[src/rtl/coram_dma_pkg.sv]
// Shared types and helpers for the CoRAM input-stream DMA filler.
package coram_dma_pkg;

  typedef enum logic [1:0] {
    IDLE = 2'd0,
    REQ  = 2'd1,
    DATA = 2'd2,
    FIN  = 2'd3
  } state_t;

  localparam int MAX_BURST_DEF = 16;

  // Width of a burst-length field able to hold 1..max_burst inclusive.
  function automatic int blen_w(input int max_burst);
    return $clog2(max_burst) + 1;
  endfunction

  // Next burst size: whatever is left, capped at the burst limit.
  function automatic logic [31:0] min_burst(input logic [31:0] rem, input logic [31:0] max_b);
    return (rem < max_b) ? rem : max_b;
  endfunction

endpackage

[src/rtl/coram_credit_counter.sv]
// Tracks free slots in the downstream stream FIFO. Bursts reserve their full
// length up front; each consumer dequeue hands one slot back.
module coram_credit_counter #(
  parameter int FIFO_ADDR_LEN = 4,
  parameter int LEN_W         = 5
) (
  input  logic                   clk,
  input  logic                   rst,
  input  logic                   reserve_i,
  input  logic [LEN_W-1:0]       len_i,
  input  logic                   release_i,
  output logic [FIFO_ADDR_LEN:0] credits_o,
  output logic                   ovf_o
);

  localparam int            CW    = FIFO_ADDR_LEN + 1;
  localparam logic [CW-1:0] DEPTH = CW'(2 ** FIFO_ADDR_LEN);

  logic [CW-1:0] credits_q, credits_d;

  // A dequeue while already full (and nothing being reserved) cannot be real.
  assign ovf_o     = release_i && !reserve_i && (credits_q == DEPTH);
  assign credits_o = credits_q;

  // Reserve and release in the same cycle both take effect.
  always_comb begin
    credits_d = credits_q;
    if (reserve_i) credits_d = credits_d - CW'(len_i);
    if (release_i && !ovf_o) credits_d = credits_d + CW'(1);
  end

  // Credit register; a fresh reset means an empty FIFO.
  always_ff @(posedge clk or posedge rst) begin
    if (rst) credits_q <= DEPTH;
    else     credits_q <= credits_d;
  end

endmodule

[src/rtl/coram_instream_filler.sv]
// DRAM -> stream FIFO filler: splits a command into bursts, issues them one at
// a time once enough FIFO credit exists, and forwards returned beats.
module coram_instream_filler
  import coram_dma_pkg::*;
#(
  parameter int ADDR_WIDTH    = 32,
  parameter int DATA_WIDTH    = 32,
  parameter int SIZE_WIDTH    = 16,
  parameter int MAX_BURST     = MAX_BURST_DEF,
  parameter int FIFO_ADDR_LEN = 4
) (
  input  logic                         CLK,
  input  logic                         RST,
  input  logic                         cmd_valid,
  output logic                         cmd_ready,
  input  logic [ADDR_WIDTH-1:0]        cmd_addr,
  input  logic [SIZE_WIDTH-1:0]        cmd_size,
  output logic                         mem_req_valid,
  input  logic                         mem_req_ready,
  output logic [ADDR_WIDTH-1:0]        mem_req_addr,
  output logic [blen_w(MAX_BURST)-1:0] mem_req_len,
  input  logic                         mem_rdata_valid,
  input  logic [DATA_WIDTH-1:0]        mem_rdata,
  input  logic                         mem_rdata_last,
  output logic [DATA_WIDTH-1:0]        stream_d,
  output logic                         stream_enq,
  input  logic                         stream_deq,
  output logic                         busy,
  output logic                         done,
  output logic                         err
);

  localparam int LW  = blen_w(MAX_BURST);
  localparam int CW  = FIFO_ADDR_LEN + 1;
  localparam int BPW = DATA_WIDTH / 8;

  state_t                state_q, state_d;
  logic [ADDR_WIDTH-1:0] cur_addr_q, cur_addr_d;
  logic [SIZE_WIDTH-1:0] remaining_q, remaining_d;
  logic [LW-1:0]         len_q, len_d;
  logic [LW-1:0]         cnt_q, cnt_d;
  logic                  busy_q, busy_d;
  logic                  done_q, done_d;
  logic                  err_q, err_d;
  logic                  enq_q, enq_d;
  logic [DATA_WIDTH-1:0] sd_q, sd_d;

  logic [LW-1:0] burst_len;
  logic [CW-1:0] credits;
  logic          credit_ovf;
  logic          can_issue;
  logic          req_fire;
  logic          last_beat;

  assign burst_len = LW'(min_burst(32'(remaining_q), 32'(MAX_BURST)));
  assign can_issue = (state_q == REQ) && (credits >= CW'(burst_len));
  assign req_fire  = can_issue && mem_req_ready;
  assign last_beat = (cnt_q + LW'(1)) == len_q;

  // Request fields track live state, which does not move while stalled.
  assign mem_req_valid = can_issue;
  assign mem_req_addr  = (state_q == REQ) ? cur_addr_q : '0;
  assign mem_req_len   = (state_q == REQ) ? burst_len  : '0;

  // The done cycle still blocks commands so a new one starts a cycle later.
  assign cmd_ready  = (state_q == IDLE) && !done_q;
  assign busy       = busy_q;
  assign done       = done_q;
  assign err        = err_q;
  assign stream_enq = enq_q;
  assign stream_d   = sd_q;

  coram_credit_counter #(
    .FIFO_ADDR_LEN(FIFO_ADDR_LEN),
    .LEN_W        (LW)
  ) u_credit (
    .clk      (CLK),
    .rst      (RST),
    .reserve_i(req_fire),
    .len_i    (burst_len),
    .release_i(stream_deq),
    .credits_o(credits),
    .ovf_o    (credit_ovf)
  );

  // Next-state logic: command latch, burst issue, beat forwarding, completion.
  always_comb begin
    state_d     = state_q;
    cur_addr_d  = cur_addr_q;
    remaining_d = remaining_q;
    len_d       = len_q;
    cnt_d       = cnt_q;
    busy_d      = busy_q;
    done_d      = 1'b0;
    err_d       = err_q;
    enq_d       = 1'b0;
    sd_d        = sd_q;
    case (state_q)
      IDLE: begin
        if (cmd_valid && cmd_ready) begin
          cur_addr_d  = cmd_addr;
          remaining_d = cmd_size;
          busy_d      = 1'b1;
          state_d     = (cmd_size == '0) ? FIN : REQ;
        end
      end
      REQ: begin
        if (req_fire) begin
          remaining_d = remaining_q - SIZE_WIDTH'(burst_len);
          cur_addr_d  = cur_addr_q + ADDR_WIDTH'(burst_len) * ADDR_WIDTH'(BPW);
          len_d       = burst_len;
          cnt_d       = '0;
          state_d     = DATA;
        end
      end
      DATA: begin
        if (mem_rdata_valid) begin
          enq_d = 1'b1;
          sd_d  = mem_rdata;
          cnt_d = cnt_q + LW'(1);
          // Beat count decides burst end; a mismatched last flag is only flagged.
          if (mem_rdata_last != last_beat) err_d = 1'b1;
          if (last_beat) state_d = (remaining_q == '0) ? FIN : REQ;
        end
      end
      FIN: begin
        done_d  = 1'b1;
        busy_d  = 1'b0;
        state_d = IDLE;
      end
      default: state_d = IDLE;
    endcase
    if (mem_rdata_valid && state_q != DATA) err_d = 1'b1;
    if (credit_ovf) err_d = 1'b1;
  end

  // State registers; reset abandons any transfer in flight.
  always_ff @(posedge CLK or posedge RST) begin
    if (RST) begin
      state_q     <= IDLE;
      cur_addr_q  <= '0;
      remaining_q <= '0;
      len_q       <= '0;
      cnt_q       <= '0;
      busy_q      <= 1'b0;
      done_q      <= 1'b0;
      err_q       <= 1'b0;
      enq_q       <= 1'b0;
      sd_q        <= '0;
    end else begin
      state_q     <= state_d;
      cur_addr_q  <= cur_addr_d;
      remaining_q <= remaining_d;
      len_q       <= len_d;
      cnt_q       <= cnt_d;
      busy_q      <= busy_d;
      done_q      <= done_d;
      err_q       <= err_d;
      enq_q       <= enq_d;
      sd_q        <= sd_d;
    end
  end

endmodule

[config.mk]
export PLATFORM = ihp-sg13g2
export DESIGN_NAME = coram_instream_filler
export DESIGN_NICKNAME = d
export VERILOG_FILES = /design/src/rtl/coram_dma_pkg.sv /design/src/rtl/coram_credit_counter.sv /design/src/rtl/coram_instream_filler.sv
export SDC_FILE = /design/constraint.sdc
export NUM_CORES = 1
export LEC_CHECK = 0
export ABC_AREA = 1
export BUFFER_PORTS_ARGS = -buffer_cell sg13g2_buf_2
export CAP_MARGIN = 10
export CORE_MARGIN = 20
export CORE_UTILIZATION = 45
export CTS_CLUSTER_DIAMETER = 80
export DETAILED_ROUTE_END_ITERATION = 10
export HOLD_SLACK_MARGIN = 0.02
export PLACE_DENSITY = 0.79
export SYNTH_ARGS = -nofsm -noshare
export SYNTH_HDL_FRONTEND = slang
export SYNTH_SLANG_ARGS = --single-unit
[constraint.sdc]
create_clock -name CLK -period 7.5 [get_ports CLK]
set_input_delay 1.875 -clock CLK [delete_from_list [all_inputs] [get_ports CLK]]
set_output_delay 1.875 -clock CLK [all_outputs]
set_load 0.03 [all_outputs]
======== Word-level counts from Yosys, hierarchy flattened ========
Cells that the tools add are included.
storage, ports and cells
  register bits ........................... 101
  input bits .............................. 87
  output and inout bits ................... 75
  word-level logic and storage cells ...... 87
cells by class
  $add $sub $neg .......................... 5
  $lt $le $gt $ge ......................... 2
  eq/ne operators ......................... 11
  muxes and demuxes ....................... 31
  reductions and logical operators ........ 27
operator list
  kind                 count
  $mux 32              3
  $pmux 32 s2          1
  $add 32x7->32        1
  $logic_not 16->1     2
  $mux 16              2
  $pmux 16 s2          1
  $mux 5               6
  $lt 16x5->1 const B  1
  $sub 16x5->16        1
  $mux 2               6
  $add 5x1->5 const B  2
  $pmux 5 s2           1
  $mux 1               9
  $reduce_and 3->1     3
  $reduce_bool 3->1    3
  $logic_and 1x1->1    8
  $pmux 2 s4           1
  $ne 2x2->1 const B   3
  $reduce_and 2->1     3
  $reduce_bool 2->1    3
  $eq 5x5->1           1
  $eq 5x5->1 const B   1
  $ge 5x5->1           1
  $sub 5x5->5          1
  other kinds (8)      12

======== Depth between registers and ports, before layout ========
Gate-level depths: netlist (run 1).
  word-level depth ........................ 11
  depth in mapped cells ................... 23
  mapped depth without buffers ............ 22

======== Modules after synthesis ========
A second synthesis (run 1) with hierarchy kept.
unflattened totals
  cell total of the unflattened synthesis .. 728
  area, all modules ....................... 10,611.6 um^2
modules (own cells, without submodules)
  module                 instances  cells each  area an instance (um^2)  seq. area each (um^2)
  coram_instream_filler  1          658         9,766.1                  4,702.9
  coram_credit_counter   1          70          845.5                    244.9

======== Worst setup path before layout (run 1) ========
No wires, ideal clock.
  path type ............................... register to output
  start point ............................. register remaining_q[10]
  end point ............................... output port mem_req_valid
  data arrival time ....................... 1.344 ns
  data required time ...................... 5.625 ns
  slack ................................... 4.281 ns
  stages on the path, launching flop included .. 14
  buffers on the path ..................... 1
  cell sequence ........................... dfrbpq_1 nor2_1 nand2_2 nor2_2 nand3_1 buf_2 xnor2_1 nor2_1 nor2_1 a21oi_1 nand2_1 o21ai_1 nand2_1 a21oi_1
on the way
  longest elaborated chain between the ends .. 4
ends and longest elaborated chain
  element                 RTL line                      text
  start, declared         coram_instream_filler.sv:39   logic [SIZE_WIDTH-1:0] remaining_q, remaining_d;
  start signal, assigned  coram_instream_filler.sv:153  remaining_q <= remaining_d;
  $lt 16x5->1             coram_dma_pkg.sv:20           return (rem < max_b) ? rem : max_b;
  $mux 5                  coram_dma_pkg.sv:20
  $ge 5x5->1              coram_instream_filler.sv:56   assign can_issue = (state_q == REQ) && (credits >= CW'(burst_len));
  $logic_and 1x1->1       coram_instream_filler.sv:56
  end, declared           coram_instream_filler.sv:18   output logic mem_req_valid,
Every way passes these cells.

======== Worst setup path after layout (run 1) ========
Ends and elaborated chain as after synthesis.

==> results.ini, run 1 <==
[outcome]
status = complete, but fails checks
violations = fanout limit

[clock_tree]
clock-root-buffer = buf_8
cts_sinks = 101
clk_pin_slew_ps = 30
clock_latency_ps = 290
cts_buffer_depth = 2
htreeDepth = 4
postCtsSetupBuffers = 0
tritoncts = done
cts_resized = 0
ctsHoldBuffers = 0
cts_made_buffers = 17

[finish]
synthToLayoutAreaGrowth_pct = 23.5
multi_input_area_um2 = 4680
antenna_cells = 0
final_cell_mix = 161 x buf_2, 101 x dfrbpq_1, 99 x nand2_1
drive_gt1_frac = 0.224
fin_nets = 995
utilization = 0.573
layout_commonest_cell = buf_2
register_area_um2 = 4950
nFillCells = 1216

[synthesis]
yosysSeqAreaShare = 0.478
synth.area.top_cells = dfrbpq_1 48%, nand2_1 6.9%, nor2_1 6.7%
ys_types = 27
synth_top_area_frac = 0.478
synthXorXnorAreaFrac = 0.0351
synth_simple_gate_area_frac = 0.242
netlist_instances = 704
synth_comb_area_leader = simple AND/OR/NAND/NOR gates
synthMuxAreaShare = 0.0596
yosysWarnings = 1
synth_fp_nets = 791
synth-seq-cells = 101
synth_area_leader_cell = dfrbpq_1
synth_compound_area_frac = 0.116
synth_area_per_cell_um2 = 14.7
synth_area_um2 = 10300

[pwr]
p_leak_nw = 674
power.density_nw_per_um2 = 205
vdd_drop_max_v = 0.00260

[run]
cap_violations = 0

[floorplanning]
die_x_um = 192
start_util = 0.464
core_um2 = 22300
pin_count = 162
rows = 39
die_h_um = 192
taps = 0
die_area_um2 = 36700

[critical_path]
crit_start = remaining_q[10]$_DFFE_PP0P_
cp-start-kind = register
critical_path_class = register to output port
crit_end = mem_req_valid
worstPathArrival_ps = 1900
r2r-start = remaining_q[10]$_DFFE_PP0P_
path_max_fanout = 5
worstReg2RegEnd = cur_addr_q[10]$_DFFE_PP0P_
crit_path_end_kind = output port
rrSetupSlack_ps = 4610
required_ps = 5620
rr_worst_depth = 22

[sta]
slew_headroom = 0.891
rsz0062_at_grt = no
worst_pin_slew_ps = 273
fin_crit_ps = 3780
fmax_ghz = 0.265
drv_slew = 0
period_share = 0.503
drv_fanout = 1
fin_setup_tns_ps = 0
hold_viol = 0
setup_viol_count_final = 0
skew_ps = 4.13

[global_route]
overflow = 0
track_usage = 0.0830
grt_max_degree = 17
grt_pass1_wl_um = 35100
grt_pass1_vias = 5390
grt_antenna_before_repair = 0

[detailed_routing]
wl_per_cell_um = 24.9
wl_metal4_um = 354
avgViaCountPerCell = 5.74
first_pass_iters = 5
dr_wl_metal3_um = 10600
drc = 0
antenna_left = 0
metal2Wirelength_um = 12000
via_count = 5259
drtIter0Drc = 214
wl_um = 22900

[place]
routabilityCongestion = 0.566
dp_hpwl_um = 18800
numPortBuffers = 161

[hold_path]
hold_path_class = register to register
hold_depth = 2

[metrics by stage]
stage	setup WS [ps]	hold WS (ps)	instances	instance area, um2	total power, mW
after floorplan	3680	268	704	10300	1.84
after global placement	4110	278	889	12000	2.12
after detailed placement	4040	292	889	12000	2.14
final	3720	296	917	12800	2.62
after global routing	3530	311	917	12800	2.77
after CTS	3710	301	917	12800	2.63
[worst min-delay path by stage]
stage / from / endpoint / slack [ps]
finish: cnt_q[2]$_DFFE_PP0P_ / cnt_q[2]$_DFFE_PP0P_ / 300
global route: cur_addr_q[12]$_DFFE_PP0P_ / cur_addr_q[12]$_DFFE_PP0P_ / 310
CTS: len_q[4]$_DFFE_PP0P_ / len_q[4]$_DFFE_PP0P_ / 300
detailed placement: len_q[4]$_DFFE_PP0P_ / len_q[4]$_DFFE_PP0P_ / 290
global placement: cnt_q[2]$_DFFE_PP0P_ / cnt_q[2]$_DFFE_PP0P_ / 280
floorplan: cnt_q[2]$_DFFE_PP0P_ / cnt_q[2]$_DFFE_PP0P_ / 270
[layer usage]
metal	global-route usage	up-vias	share of wire
Metal1	-	2818	-
Metal2	0.206	2359	0.52
Metal3	0.134	82	0.46
Metal4	0	0	0.015
Metal5	0	-	0
[cell families (layout without fill, tap and decap cells)]
kind of cell / count (synthesis) / count (layout)
AOI/OAI and AO/OA: 123 / 123
xor gates and xnor gates: 25 / 25
buffers and inverters: 116 / 329
DFF: 101 / 101
muxes: 34 / 34
and+or+nand+nor: 305 / 305
[registers in the layout, indices dropped and copies added, names as in the netlist, 2 cells and up]
register	cells
cnt_q	5
cur_addr_q	32
len_q	5
remaining_q	16
state_q	2
stream_d	32
u_credit.credits_o	5
[cell usage after synthesis, drive strengths merged]
library cell / n
nand2: 106
nor2: 106
dfrbpq: 101
inv: 88
a21oi: 53
o21ai: 47
mux2: 34
nand3: 32
buf: 28
nor3: 23
xnor2: 17
nand4: 13
nor2b: 12
a221oi: 10
a22oi: 10
xor2: 8
nor4: 5
nand2b: 4
a21o: 3
and3: 3
or2: 1
[where the power goes]
group          internal [mW]  switching [mW]
Clock                  0.323           0.162
Sequential              1.08           0.102
Combinational          0.355           0.599
[cell type report]
type                       instances  area share
inverter                          88      0.0390
sequential                       101       0.387
timing repair buffer             213       0.144
multi-input combinational        487       0.367
clock buffer                      17      0.0586
clock inverter                    11     0.00469
[worst max-delay path, stage by stage (launching register included)]
cell	delay, ps
dfrbpq_1	200
nor2_1	100
nand2_2	80
nor2_2	80
nand3_1	210
xnor2_1	170
nor2_1	70
nor2_1	60
a21oi_1	120
nand2_1	70
o21ai_1	70
nand2_1	80
a21oi_1	130
buf_2	170
No activity file was read; power rests on OpenSTA's default activity.
==> inputs of run 2 (changes only) <==
==> constraint.sdc (replaced) <==
create_clock -name CLK -period 3.8 [get_ports CLK]
set_input_delay 0.95 -clock CLK [delete_from_list [all_inputs] [get_ports CLK]]
set_output_delay 0.95 -clock CLK [all_outputs]
set_load 0.03 [all_outputs]
==> results.ini, run 2 (synthesis gave the netlist of run 1 again) <==
[critical_path]
path_max_fanout = 8  ; +3
crit_path_end_kind = register
rr_worst_depth = 21  ; -4.5%
required_ps = 3970  ; -1650 ps
worstPathArrival_ps = 3070  ; +1170 ps
critical_path_class = register to register
cp-start-kind = register

[global_route]
use_metal4 = 0.000368  ; +0.000368
track_usage = 0.0860  ; +0.00303
grt_antenna_before_repair = 0  ; unchanged
metal3_usage = 0.139  ; +0.00473
grt_pass1_vias = 5486  ; +1.8%
grt_pass1_wl_um = 36600  ; +4.2%
overflow = 0  ; unchanged
top_usage_layer = Metal2
grt_max_degree = 17  ; unchanged
metal2_usage = 0.213  ; +0.00735

[hold_path]
hold_path_class = register to register
hold_depth = 2  ; unchanged

[clock_tree]
clk_pin_slew_ps = 30  ; about the same
clock-root-buffer = buf_8
cts_made_buffers = 17  ; unchanged
tritoncts = done
postCtsSetupBuffers = 0  ; unchanged
htreeDepth = 4  ; unchanged
cts_resized = 0  ; unchanged
ctsHoldBuffers = 0  ; unchanged
clock_latency_ps = 290  ; about the same
cts_buffer_depth = 2  ; unchanged
cts_sinks = 101  ; unchanged

[sta]
drv_slew = 0  ; unchanged
fmax_ghz = 0.344
timing.final.ws_setup_ps = 896  ; -2830 ps
period_share = 0.764
drv_fanout = 1  ; unchanged
fin_crit_ps = 2900
rsz0062_at_grt = no
fin_setup_tns_ps = 0  ; unchanged
hold_viol = 0  ; unchanged
worst_pin_slew_ps = 264  ; -9.39 ps
setup_viol_count_final = 0  ; unchanged
slew_headroom = 0.895  ; +0.00374
skew_ps = 5.78  ; +1.64 ps

[detailed_routing]
via_count = 5310  ; +0.97%
avgViaCountPerCell = 5.78  ; +0.75%
drtIter0Drc = 303  ; +42%
antenna_left = 0  ; unchanged
first_pass_iters = 5  ; unchanged
drc = 0  ; unchanged
wl_per_cell_um = 25.6  ; +2.9%
wl_um = 23600  ; +3.1%

[pwr]
p_sw_mw = 1.72  ; +100%
p_sw_frac = 0.332  ; +0.00255
vdd_drop_max_v = 0.00551  ; +110%
share_comb_of_total_power = 0.365  ; about the same
internal_power_mw = 3.47  ; +97%
p_seq_frac = 0.450  ; about the same
p_leak_nw = 663  ; -1.6%
power_frac_clock = 0.185  ; about the same
power.density_nw_per_um2 = 406  ; +98%

[floorplanning]
die_h_um = 192  ; unchanged
die_x_um = 192  ; unchanged
die_area_um2 = 36700  ; unchanged
taps = 0  ; unchanged
rows = 39  ; unchanged
core_um2 = 22300  ; unchanged
start_util = 0.464  ; unchanged
pin_count = 162  ; unchanged

[run]
cap_violations = 0  ; unchanged

[finish]
final_cell_mix = 161 x buf_2, 101 x dfrbpq_1, 99 x nand2_1
antenna_cells = 0  ; unchanged
fin_nets = 997  ; +0.20%
synthToLayoutAreaGrowth_pct = 23.7
drive_gt1_frac = 0.223  ; -0.000487
layout_commonest_cell = buf_2
nFillCells = 1262  ; +3.8%
utilization = 0.574  ; +0.000651

[outcome]
violations = fanout limit
status = complete, but fails checks

[place]
dp_hpwl_um = 19000  ; +1.3%
pre_cts_slack_ps = 981  ; -3060 ps
routabilityCongestion = 0.567  ; +0.11%
numPortBuffers = 161  ; unchanged

[run 2: cell count changes in the layout (fill, tap and decap cells not counted)]
cell   previous run  this run
buf_1            52        54
[run 2: path summary, 6_finish.rpt]
check	startpoint	to	slack (ps)
min in group asynchronous	RST	stream_d[25]$_DFFE_PP0P_	950
max	remaining_q[12]$_DFFE_PP0P_	remaining_q[11]$_DFFE_PP0P_	900
max reg2reg	remaining_q[12]$_DFFE_PP0P_	remaining_q[11]$_DFFE_PP0P_	900
max in group asynchronous	RST	cur_addr_q[5]$_DFFE_PP0P_	1980
min	cur_addr_q[30]$_DFFE_PP0P_	cur_addr_q[30]$_DFFE_PP0P_	300
min reg2reg	cur_addr_q[30]$_DFFE_PP0P_	cur_addr_q[30]$_DFFE_PP0P_	300
[run 2: power groups by stage]
| stage | logic, mW | clock network [mW] | registers [mW] |
|---|---|---|---|
| finish | 1.89 | 0.962 | 2.34 |
| global route | 2.10 | 1.02 | 2.38 |
| detailed placement | 1.89 | 0 | 2.35 |
| global placement | 1.86 | 0 | 2.33 |
| CTS | 1.91 | 0.974 | 2.34 |
| floorplan | 1.16 | 0 | 2.47 |
[run 2: cell type report]
cell class | instances | area (um2) | area share
Clock buffer | 17 | 749 | 0.0586
Timing Repair Buffer | 215 | 1850 | 0.145
Sequential cell | 101 | 4950 | 0.387
Multi-Input combinational cell | 487 | 4680 | 0.366
Inverter | 88 | 499 | 0.0390
Clock inverter | 11 | 59.9 | 0.00468
[run 2: metal layers]
metal | routed length (um) | vias up
Metal2 | 12200 | 2377
Metal3 | 10700 | 111
Metal5 | 0 | -
Metal1 | - | 2822
Metal4 | 664 | 0
[run 2: per-stage QoR]
step	power (mW)	std cells	instance area (um2)	hold WS [ps]
final	5.20	919	12800	301
after detailed placement	4.24	891	12000	293
after floorplan	3.63	704	10300	268
after CTS	5.22	919	12800	304
after global placement	4.19	891	12000	281
after global routing	5.50	919	12800	313
[run 2: critical path: stages, from the launching register on]
cell      delay [ps]
dfrbpq_1         200
inv_2             40
nand2_1           80
nor2_2           130
nand3_1          220
xnor2_1          170
nor2_1            70
nor2_1            60
a21oi_1          130
nand2_1           90
o21ai_1           70
nand2_1           70
a21oi_1          130
nand2_2          140
inv_2             70
nor2_1            60
nor2_1           110
buf_1            200
buf_1            170
buf_1            150
buf_1            210
mux2_1           210
